$ cat src/rtl/frame_capture_ctrl_if.sv
// Byte-stream, host and frame-buffer RAM port signals of frame_capture_ctrl.
// OVERRUN exists only when FCC_REARM_EN is defined.
interface frame_capture_ctrl_if #(
  parameter int ADDR_W = 4
);
  logic              ENABLE;
  logic [7:0]        DBUS;
  logic              HOST_REQ;
  logic [ADDR_W-1:0] HOST_ADDR;
  logic              HOST_ACK;
  logic              HOST_GNT;
  logic              MEM_WE;
  logic [ADDR_W-1:0] MEM_ADDR;
  logic [7:0]        MEM_WDATA;
  logic [ADDR_W-1:0] FRAME_BASE;
  logic              FRAME_RDY;
  logic              BUSY;
`ifdef FCC_REARM_EN
  logic              OVERRUN;

  modport master (
    output ENABLE, DBUS, HOST_REQ, HOST_ADDR, HOST_ACK,
    input  HOST_GNT, MEM_WE, MEM_ADDR, MEM_WDATA, FRAME_BASE, FRAME_RDY, BUSY, OVERRUN
  );
  modport slave (
    input  ENABLE, DBUS, HOST_REQ, HOST_ADDR, HOST_ACK,
    output HOST_GNT, MEM_WE, MEM_ADDR, MEM_WDATA, FRAME_BASE, FRAME_RDY, BUSY, OVERRUN
  );
`else
  modport master (
    output ENABLE, DBUS, HOST_REQ, HOST_ADDR, HOST_ACK,
    input  HOST_GNT, MEM_WE, MEM_ADDR, MEM_WDATA, FRAME_BASE, FRAME_RDY, BUSY
  );
  modport slave (
    input  ENABLE, DBUS, HOST_REQ, HOST_ADDR, HOST_ACK,
    output HOST_GNT, MEM_WE, MEM_ADDR, MEM_WDATA, FRAME_BASE, FRAME_RDY, BUSY
  );
`endif
endinterface

$ cat src/rtl/frame_capture_ctrl.sv
// Sync-word hunter and ring-buffer write sequencer sharing one RAM port with a host reader.
// Define FCC_REARM_EN to re-arm hunting right after each frame and add the sticky OVERRUN flag.
module frame_capture_ctrl #(
  parameter int         ADDR_W    = 4,
  parameter int         FRAME_LEN = 4,
  parameter logic [7:0] SYNC0     = 8'hAA,
  parameter logic [7:0] SYNC1     = 8'h55
) (
  input logic                 CLK,
  input logic                 RST,
  frame_capture_ctrl_if.slave bus
);

  localparam int                CNT_W    = ADDR_W + 1;
  localparam logic [CNT_W-1:0]  LAST_CNT = CNT_W'(FRAME_LEN - 1);
  localparam logic [CNT_W-1:0]  CNT_ONE  = CNT_W'(1'b1);
  localparam logic [ADDR_W-1:0] PTR_ONE  = ADDR_W'(1'b1);

  typedef enum logic [2:0] {
    IDLE    = 3'd0,
    HUNT0   = 3'd1,
    HUNT1   = 3'd2,
    CAPTURE = 3'd3,
    DONE    = 3'd4
  } state_t;

  state_t            state_r, state_s;
  logic [ADDR_W-1:0] wr_ptr_r, wr_ptr_s;
  logic [ADDR_W-1:0] start_ptr_r, start_ptr_s;
  logic [CNT_W-1:0]  cnt_r, cnt_s;
  logic              write_s, last_s;

  logic              gnt_r, gnt_s;
  logic              we_r;
  logic              busy_r;
  logic [ADDR_W-1:0] addr_r, addr_s;
  logic [7:0]        wdata_r, wdata_s;
  logic [ADDR_W-1:0] base_r, base_s;
  logic              rdy_r, rdy_s;
`ifdef FCC_REARM_EN
  logic              ovr_r, ovr_s;
`endif

  // Next-state, pointer bookkeeping and next values of every registered output.
  always_comb begin
    state_s     = state_r;
    wr_ptr_s    = wr_ptr_r;
    start_ptr_s = start_ptr_r;
    cnt_s       = cnt_r;
    write_s     = 1'b0;
    last_s      = 1'b0;
    rdy_s       = rdy_r;
    base_s      = base_r;
    gnt_s       = 1'b0;
    addr_s      = addr_r;
    wdata_s     = wdata_r;
`ifdef FCC_REARM_EN
    ovr_s       = ovr_r;
`endif

    if (!bus.ENABLE) begin
      state_s = IDLE;
      // An interrupted capture leaves no trace: the next frame reuses the same base.
      if (state_r == CAPTURE) begin
        wr_ptr_s = start_ptr_r;
      end else begin
        wr_ptr_s = wr_ptr_r;
      end
    end else begin
      case (state_r)
        IDLE:  state_s = HUNT0;
        HUNT0: begin
          if (bus.DBUS == SYNC0) begin
            state_s = HUNT1;
          end else begin
            state_s = HUNT0;
          end
        end
        HUNT1: begin
          if (bus.DBUS == SYNC1) begin
            state_s     = CAPTURE;
            start_ptr_s = wr_ptr_r;
            cnt_s       = '0;
          end else if (bus.DBUS == SYNC0) begin
            state_s = HUNT1;
          end else begin
            state_s = HUNT0;
          end
        end
        CAPTURE: begin
          write_s  = 1'b1;
          wr_ptr_s = wr_ptr_r + PTR_ONE;
          cnt_s    = cnt_r + CNT_ONE;
          if (cnt_r == LAST_CNT) begin
            last_s = 1'b1;
`ifdef FCC_REARM_EN
            state_s = HUNT0;
`else
            state_s = DONE;
`endif
          end else begin
            state_s = CAPTURE;
          end
        end
        DONE: begin
`ifdef FCC_REARM_EN
          state_s = HUNT0;
`else
          if (bus.HOST_ACK) begin
            state_s = HUNT0;
          end else begin
            state_s = DONE;
          end
`endif
        end
        default: state_s = IDLE;
      endcase
    end

    // Frame completion takes priority over an acknowledge on the same edge.
    if (last_s) begin
      rdy_s  = 1'b1;
      base_s = start_ptr_r;
`ifdef FCC_REARM_EN
      if (rdy_r) begin
        ovr_s = 1'b1;
      end else begin
        ovr_s = ovr_r;
      end
`endif
`ifdef FCC_REARM_EN
    end else if (bus.HOST_ACK) begin
`else
    end else if (bus.HOST_ACK && (state_r == DONE)) begin
`endif
      rdy_s = 1'b0;
    end else begin
      rdy_s = rdy_r;
    end

    // The host never owns the port on an edge that writes or enters CAPTURE.
    gnt_s = bus.HOST_REQ && (state_s != CAPTURE) && !write_s;

    if (write_s) begin
      addr_s  = wr_ptr_r;
      wdata_s = bus.DBUS;
    end else if (gnt_s) begin
      addr_s  = bus.HOST_ADDR;
      wdata_s = wdata_r;
    end else begin
      addr_s  = addr_r;
      wdata_s = wdata_r;
    end
  end

  // State, pointers and registered outputs; RST clears them all asynchronously.
  always_ff @(posedge CLK or posedge RST) begin
    if (RST) begin
      state_r     <= IDLE;
      wr_ptr_r    <= '0;
      start_ptr_r <= '0;
      cnt_r       <= '0;
      gnt_r       <= 1'b0;
      we_r        <= 1'b0;
      busy_r      <= 1'b0;
      addr_r      <= '0;
      wdata_r     <= 8'h00;
      base_r      <= '0;
      rdy_r       <= 1'b0;
`ifdef FCC_REARM_EN
      ovr_r       <= 1'b0;
`endif
    end else begin
      state_r     <= state_s;
      wr_ptr_r    <= wr_ptr_s;
      start_ptr_r <= start_ptr_s;
      cnt_r       <= cnt_s;
      gnt_r       <= gnt_s;
      we_r        <= write_s;
      busy_r      <= write_s;
      addr_r      <= addr_s;
      wdata_r     <= wdata_s;
      base_r      <= base_s;
      rdy_r       <= rdy_s;
`ifdef FCC_REARM_EN
      ovr_r       <= ovr_s;
`endif
    end
  end

  assign bus.HOST_GNT   = gnt_r;
  assign bus.MEM_WE     = we_r;
  assign bus.MEM_ADDR   = addr_r;
  assign bus.MEM_WDATA  = wdata_r;
  assign bus.FRAME_BASE = base_r;
  assign bus.FRAME_RDY  = rdy_r;
  assign bus.BUSY       = busy_r;
`ifdef FCC_REARM_EN
  assign bus.OVERRUN    = ovr_r;
`endif

endmodule

$ cat src/flat_wrapper.sv
// flat-port wrapper written by rule: the top's interface ports become plain ports
module frame_capture_ctrl_flat 
#(
  parameter int         ADDR_W    = 4,
  parameter int         FRAME_LEN = 4,
  parameter logic [7:0] SYNC0     = 8'hAA,
  parameter logic [7:0] SYNC1     = 8'h55
)
  (CLK, RST, bus_ENABLE, bus_DBUS, bus_HOST_REQ, bus_HOST_ADDR, bus_HOST_ACK, bus_HOST_GNT, bus_MEM_WE, bus_MEM_ADDR, bus_MEM_WDATA, bus_FRAME_BASE, bus_FRAME_RDY, bus_BUSY);
  frame_capture_ctrl_if #(.ADDR_W(ADDR_W)) bus_i ();
  input logic CLK;
  input logic RST;
  input wire logic [$bits(bus_i.ENABLE)-1:0] bus_ENABLE;
  input wire logic [$bits(bus_i.DBUS)-1:0] bus_DBUS;
  input wire logic [$bits(bus_i.HOST_REQ)-1:0] bus_HOST_REQ;
  input wire logic [$bits(bus_i.HOST_ADDR)-1:0] bus_HOST_ADDR;
  input wire logic [$bits(bus_i.HOST_ACK)-1:0] bus_HOST_ACK;
  output wire logic [$bits(bus_i.HOST_GNT)-1:0] bus_HOST_GNT;
  output wire logic [$bits(bus_i.MEM_WE)-1:0] bus_MEM_WE;
  output wire logic [$bits(bus_i.MEM_ADDR)-1:0] bus_MEM_ADDR;
  output wire logic [$bits(bus_i.MEM_WDATA)-1:0] bus_MEM_WDATA;
  output wire logic [$bits(bus_i.FRAME_BASE)-1:0] bus_FRAME_BASE;
  output wire logic [$bits(bus_i.FRAME_RDY)-1:0] bus_FRAME_RDY;
  output wire logic [$bits(bus_i.BUSY)-1:0] bus_BUSY;
  assign bus_i.ENABLE = bus_ENABLE;
  assign bus_i.DBUS = bus_DBUS;
  assign bus_i.HOST_REQ = bus_HOST_REQ;
  assign bus_i.HOST_ADDR = bus_HOST_ADDR;
  assign bus_i.HOST_ACK = bus_HOST_ACK;
  assign bus_HOST_GNT = bus_i.HOST_GNT;
  assign bus_MEM_WE = bus_i.MEM_WE;
  assign bus_MEM_ADDR = bus_i.MEM_ADDR;
  assign bus_MEM_WDATA = bus_i.MEM_WDATA;
  assign bus_FRAME_BASE = bus_i.FRAME_BASE;
  assign bus_FRAME_RDY = bus_i.FRAME_RDY;
  assign bus_BUSY = bus_i.BUSY;
  frame_capture_ctrl #(.ADDR_W(ADDR_W), .FRAME_LEN(FRAME_LEN), .SYNC0(SYNC0), .SYNC1(SYNC1)) u_core (.CLK(CLK), .RST(RST), .bus(bus_i));
endmodule
$ cat config.mk
export PLATFORM = ihp-sg13g2
export DESIGN_NAME = frame_capture_ctrl_flat
export DESIGN_NICKNAME = d
export VERILOG_FILES = /design/src/rtl/frame_capture_ctrl_if.sv /design/src/rtl/frame_capture_ctrl.sv /design/src/flat_wrapper.sv
export SDC_FILE = /design/constraint.sdc
export NUM_CORES = 1
export LEC_CHECK = 0
export ABC_AREA = 1
export BUFFER_PORTS_ARGS = -buffer_cell sg13g2_buf_2
export CAP_MARGIN = 20
export CORE_UTILIZATION = 54
export CTS_BUF_LIST = sg13g2_buf_16
export DETAILED_ROUTE_END_ITERATION = 10
export PLACE_DENSITY = 0.8
export SETUP_SLACK_MARGIN = 0.5
export SLEW_MARGIN = 20
export SYNTH_ARGS = -nofsm -noshare
export SYNTH_HDL_FRONTEND = slang
export SYNTH_SLANG_ARGS = --single-unit
$ cat constraint.sdc
create_clock -name CLK -period 1.35 [get_ports CLK]
set_input_delay 0.27 -clock CLK [delete_from_list [all_inputs] [get_ports CLK]]
set_output_delay 0.27 -clock CLK [all_outputs]
set_load 0.02 [all_outputs]
==> results_dict.tcl, run 1 <==
set metrics [dict create \
    net-switching-power_uw 515.9 \
    timing.max_cap.violations 0 \
    syn-mean-instance-area_um2 16.65 \
    yosys.area_share.xor_xnor_pct 0.4765 \
    netSwitchingFraction_pct 17.17 \
    worst_setup_path_end_kind "flop" \
    min_period_ps 1177 \
    max_slew_margin_pct 89.77 \
    cts-root-to-sink-buffers 2 \
    yosys.area_share.simple_pct 22.45 \
    maximum_fanout_along_the_worst_path 6 \
    drcViolationCount 0 \
    synth_unique_cells 27 \
    clock_sink_count 35 \
    track_usage_pct 7.965 \
    final_cell_mix "buf_2 (41), buf_1 (35), dfrbpq_1 (30)" \
    worst_slack_ps 172.5 \
    grt-ovfl-total 0 \
    maxSlewViolCount 0 \
    p_seq_share_pct 48.5 \
    tritoncts_buffers 9 \
    tapCellCount 0 \
    syn2layout_area_growth_pct 48.12 \
    critical_path.cell_chain "inv_1, nor2b_2, nand2_2, nand2_2, nand2_2, nor2_2, nor2b_2, nand2_2, nand2_2, buf_1, buf_1, nor2_1" \
    mappedNetlistArea_um2 3046 \
    vdd_ir_drop_max_uv 5822 \
    syn_inst 183 \
    vias_per_cell 5.946 \
    clk_pin_slew_ps 20 \
    setup_repair_after_global_routing_missed_its_margin "yes" \
    worst_pin_slew_ps 256.6 \
    power-per-cell-area_nw_per_um2 665.8 \
    clkLatencyLatePin_ps 160 \
    final_min_period_over_clock_period_pct 87.22 \
    tritoncts_clock_tree "done" \
    yosys-mux-area-fraction_pct 4.765 \
    metal4WireLength_um 525 \
    firstDrtPassIters 4 \
    metal3WireLength_mm 2.632 \
    placement.io_buffers 36 \
    power.combinational.fraction_pct 6.1 \
    antenna_found_initial 0 \
    path_delay_family "simple AND/OR/NAND/NOR gates" \
    die_area_um2 12120 \
    internal_power_uw 2488 \
    synth_compound_area_share_pct 8.393 \
    initial_core_util_pct 57.01 \
    finalHoldViolCount 0 \
    cpPeakStageDelay_ps 190 \
    crit_path_top_cell_by_count "nand2_2" \
    maximum_number_of_pins_on_one_net_before_global_route_repair 9 \
    wire_length_the_detailed_router_placed_on_metal2_mm 4.179 \
    dpl.hpwl_mm 4.301 \
    power_frac_clock_pct 45.4 \
    worst_clock_skew_ps 4.109 \
    drt_iter0_markers 156 \
    number_of_rows_created_at_floorplan 19 \
    drive_above_1_share_pct 46.74 \
    gp_routability_congestion 0.5026 \
    critical_path_arrival_ps 1220 \
    yosys_warnings 1 \
    htree_levels 3 \
    route.vias.total 1641 \
    io-pin-count 37 \
    first_global_vias 1599 \
    fp.dieH_um 110.1 \
    run_status "finished, final reports clean" \
    mostFrequentLayoutCell "buf_2" \
    antenna_cells 0 \
    critical_path_buf_inv_count 3 \
    setup_viol 0 \
    critPathSlowestCell "dfrbpq_1" \
    synth_seq_area_share_pct 56.29 \
    finalWirelength_mm 7.337 \
    startpoint_type "flop" \
    setup_tns_ps 0 \
    route.detailed.wl_per_inst_um 26.58 \
    placed_cell_area_um2 3518 \
    achievable-frequency_mhz 849.3 \
    largest_family_of_logic_cells_by_synthesized_area "simple AND/OR/NAND/NOR gates" \
    fanout_violations 0 \
    ys_seq_elements 35 \
    total_leakage_power_uw 0.1056 \
    mappedNetlistNets 200 \
    design_area_um2 4512 \
    floorplan.core_area_um2 5343 \
    hold_path_class "in -> reg" \
    grt_pass1_wl_mm 10.51 \
    die_w_um 110.1 \
    dp_slack_ps 150.0 \
    antenna_left 0 \
    nNetsFinal 290 \
    cts_root_buf "buf_16" \
    timing.setup.critical_path_class "reg -> reg" \
    critPathRequiredTime_ps 1390 \
]
[tightest hold or removal path, stage by stage]
cell and delay, ps:
buf_2 80, inv_8 30, a21oi_2 40
[sequential cells by signal, indices dropped and copies added, names as in the netlist]
name	count
u_core.bus.MEM_WDATA	8
u_core.cnt_r	5
u_core.bus.FRAME_BASE	4
u_core.bus.MEM_ADDR	4
u_core.start_ptr_r	4
u_core.wr_ptr_r	4
u_core.state_r	3
u_core.bus.FRAME_RDY	1
u_core.bus.HOST_GNT	1
u_core.bus.MEM_WE	1
[power by group through the flow]
stage          clock, µW  sequential [µW]  combinational (µW)
3_3_place_gp           0             1460                 148
5_1_grt             1410             1460                 197
6_report            1370             1460                 182
3_5_place_dp           0             1460                 154
2_1_floorplan          0             1480                64.7
4_1_cts             1350             1460                 166
[per-stage QoR]
step / std cells / hold WS (ps) / total power [µW] / util, %
after floorplan: 183 / 276.7 / 1543 / -
after global placement: 226 / 288.6 / 1610 / 65.84
after detailed placement: 226 / 293.2 / 1619 / 65.84
after CTS: 267 / 288.4 / 2968 / 81.39
after global routing: 276 / 296.3 / 3067 / 84.45
final: 276 / 300.4 / 3004 / 84.45
[cell usage after synthesis]
cell / count / area [µm²]
a21o_1: 1 / 12.70
a21oi_1: 13 / 117.9
a22oi_1: 4 / 43.39
and2_1: 1 / 9.072
buf_1: 1 / 7.258
buf_2: 2 / 18.14
buf_8: 2 / 47.17
dfrbpq_1: 35 / 1715
inv_1: 20 / 108.9
inv_2: 3 / 21.77
inv_4: 1 / 10.89
inv_8: 1 / 18.14
mux2_1: 8 / 145.2
nand2_1: 29 / 210.5
nand2_2: 5 / 54.43
nand2b_1: 2 / 18.14
nand2b_2: 1 / 14.52
nand3_1: 7 / 63.50
nor2_1: 26 / 188.7
nor2_2: 3 / 32.66
nor2b_1: 1 / 9.072
nor2b_2: 1 / 12.70
nor3_1: 3 / 27.22
nor3_2: 2 / 32.66
nor4_1: 1 / 10.89
o21ai_1: 9 / 81.65
xor2_1: 1 / 14.52
[timing repair]
item | CTS | global route
resized for setup | 24 | 22
setup buffers | 27 | 9
pin swaps | 15 | 10
hold buffers | 0 | 0
endpoints found under the setup margin | 30 | 35
[layout make-up]
cell class / instances / area (µm²)
flip-flops and latches: 35 / 1724
repair buffers: 84 / 870.9
inverters: 25 / 212.3
clock buffers: 9 / 408.2
fillers: 150 / 831.0
multi-input cells: 118 / 1270
clock inverters: 5 / 27.22
[final timing paths]
check                      depth (start not counted)                   start  slack, ps                 endpoint
max in group asynchronous                          4                     RST        610          u_core.cnt_r[1]
hold reg to reg                                    2  u_core.bus.MEM_ADDR[0]        300   u_core.bus.MEM_ADDR[0]
setup / recovery                                  12         u_core.cnt_r[2]        170      u_core.bus.HOST_GNT
min in group asynchronous                          2                     RST        360        u_core.bus.MEM_WE
setup reg to reg                                  12         u_core.cnt_r[2]        170      u_core.bus.HOST_GNT
hold / removal                                     3             bus_DBUS[7]        300  u_core.bus.MEM_WDATA[7]
[layer usage]
metal / GRT usage [%] / share of wire (%)
Metal2: 23.25 / 57
Metal3: 10.27 / 36
Metal4: 0.1192 / 7.2
Metal5: 0 / 0
[kinds of logic after synthesis]
kind of cell / Yosys count
AO/OA/AOI/OAI: 27
XOR/XNOR: 1
buffers and inverters: 30
flip-flops: 35
multiplexers: 8
AND/OR/NAND/NOR: 82
No activity file was read; power rests on OpenSTA's default activity.
==> run 2: changes to the inputs <==
==> constraint.sdc (replaced) <==
create_clock -name CLK -period 1.35 [get_ports CLK]
set_input_delay 0.135 -clock CLK [delete_from_list [all_inputs] [get_ports CLK]]
set_output_delay 0.135 -clock CLK [all_outputs]
set_load 0.02 [all_outputs]
==> run 2 against run 1 <==
Against the previous run: power down 1.3%; hold slack worse by 110 ps; sequential power about the same; largest power group unchanged; clock skew down 3.3 ps; non-clock buffer count down 2; via count up 3.4%; clock-buffer cell count unchanged; design area down 1.6%; utilization down 1.4 points; cell count down 0.72%; register-to-register slack worse by 40 ps; die area unchanged.
==> results_dict.tcl, run 2 (synthesis results as in run 1) <==
set metrics [dict create \
    end_of_the_worst_register_to_register_path "u_core.wr_ptr_r[3]" \
    r2r.worst_path.cells 13 \
    syn2layout_area_growth_pct 45.74 \
    cpPeakStageDelay_ps 190 \
    startpoint_type "flop" \
    die_area_um2 12120 \
    run_status "finished, final reports clean" \
    nNetsFinal 288 \
    area_occupied_by_registers_um2 1722 \
    firstDrtPassIters 4 \
    fp.dieH_um 110.1 \
    worst_clock_skew_ps 0.7777 \
    antenna_cells 0 \
    vdd_ir_drop_max_uv 10170 \
    design_power_total_uw 2964 \
    total_leakage_power_uw 0.1045 \
    achievable-frequency_mhz 820.4 \
    number_of_rows_created_at_floorplan 19 \
    numPlacedInstances 225 \
    grt-ovfl-total 0 \
    grt_pass1_wl_mm 11.25 \
    worst_pin_slew_ps 246.0 \
    io-pin-count 37 \
    htree_levels 3 \
    largest_register_ff_count 8 \
    area_of_the_multi_input_gates_um2 1216 \
    antenna_left 0 \
    tritoncts_buffers 9 \
    initial_core_util_pct 57.01 \
    maximum_number_of_pins_on_one_net_before_global_route_repair 9 \
    maximum_fanout_along_the_worst_path 4 \
    reg2reg_from "u_core.state_r[2]" \
    cts-root-to-sink-buffers 2 \
    worst_hold_path_stage_count 2 \
    setup_repair_after_global_routing_missed_its_margin "yes" \
    first_global_vias 1640 \
    timing.setup.critical_path_class "reg -> reg" \
    vias_per_cell 6.193 \
    maxSlewViolCount 0 \
    cts_root_buf "buf_16" \
    finalHoldViolCount 0 \
    min_period_ps 1219 \
    dpl.hpwl_mm 4.106 \
    die_w_um 110.1 \
    fill_cells 177 \
    clock_sink_count 35 \
    route.vias.total 1697 \
    floorplan.core_area_um2 5343 \
    final_min_period_over_clock_period_pct 90.29 \
    min_to "u_core.bus.MEM_WDATA[6]" \
    final_cell_mix "buf_2 (43), dfrbpq_1 (31), buf_1 (28)" \
    reg2reg_slack_ps 130 \
    critPathRequiredTime_ps 1380 \
    timing.max_cap.violations 0 \
    drive_above_1_share_pct 41.61 \
    tapCellCount 0 \
    placement.io_buffers 36 \
    track_usage_pct 8.680 \
    critPathSlowestCell "dfrbpq_2" \
    gp_routability_congestion 0.4882 \
    clk_pin_slew_ps 20 \
    final_cell_count_no_fill 274 \
    max_slew_margin_pct 90.19 \
    setup_tns_ps 0 \
    critical_path_arrival_ps 1250 \
    route.detailed.wl_per_inst_um 28.40 \
    drcViolationCount 0 \
    worst_hold_startpoint "bus_DBUS[6]" \
    critical_path.cell_chain "inv_4, nand2_2, nor2_2, buf_1, buf_2, buf_1, buf_1, buf_2, buf_2, nand2_2, inv_2, nand2_2, o21ai_1" \
    setup_viol 0 \
    finalWirelength_mm 7.782 \
    fanout_violations 0 \
    hold_path_class "in -> reg" \
    antenna_found_initial 0 \
    drt_iter0_markers 233 \
    clkLatencyLatePin_ps 160 \
    power-per-cell-area_nw_per_um2 667.7 \
    mostFrequentLayoutCell "buf_2" \
    tritoncts_clock_tree "done" \
    worst_setup_path_end_kind "flop" \
]
-- run 2: cell types whose count changed in the layout (fill, tap and decap cells not counted), sizes merged --
cell  before  now
buf       93   91
-- run 2: how the worst max path moves through the flow --
stage	start	end	slack, ps	cells past startpoint
floorplan	u_core.state_r[2]	u_core.bus.MEM_ADDR[3]	400	11
global placement	u_core.state_r[2]	u_core.bus.MEM_WDATA[3]	130	9
detailed placement	u_core.state_r[2]	u_core.bus.MEM_WDATA[3]	130	9
CTS	u_core.state_r[2]	u_core.wr_ptr_r[3]	270	13
global route	u_core.state_r[2]	u_core.wr_ptr_r[3]	80	13
finish	u_core.state_r[2]	u_core.wr_ptr_r[3]	130	13
-- run 2: layout make-up --
type                            count  share of cell area (%)
Clock inverter                      5                  0.6130
Clock buffer                        9                   9.195
Inverter                           25                   3.760
Sequential cell                    35                   38.78
Multi-Input combinational cell    118                   27.38
Timing Repair Buffer               82                   20.27
-- run 2: metal layers --
layer,GRT usage [%],wire (µm)
Metal2,24.56,3930
Metal3,10.50,2806
Metal4,1.828,1043
Metal5,0,0
-- run 2: timing repair --
action                                  in CTS  in global routing
pin swaps                                    9                  2
hold buffers                                 0                  0
gates resized for setup                     38                 18
setup buffers                               28                  7
endpoints found under the setup margin      29                 35
-- run 2: critical path, delay by kind of cell, from the launching register on --
| kind | cells | cell delay, ps |
|---|---|---|
| flip-flops | 1 | 190 |
| AND/OR/NAND/NOR | 4 | 280 |
| AO/OA/AOI/OAI | 1 | 40 |
| buffers and inverters | 8 | 560 |
-- run 2: through the flow --
stage / util [%] / area [µm²] / hold WS (ps) / worst slack (ps)
6_report: 83.09 / 4440 / 189.5 / 131.1
3_5_place_dp: 63.46 / 3391 / 296.0 / 129.3
4_1_cts: 80.31 / 4291 / 178.0 / 270.5
2_1_floorplan: - / 3077 / 226.3 / 402.7
3_3_place_gp: 63.46 / 3391 / 286.4 / 132.5
5_1_grt: 83.09 / 4440 / 189.2 / 76.85
-- run 2: report_power, final --
group | switching (µW) | internal, µW | total (µW)
registers | 19.6 | 1440 | 1460
logic | 96.8 | 62.3 | 159
clock network | 370 | 977 | 1350
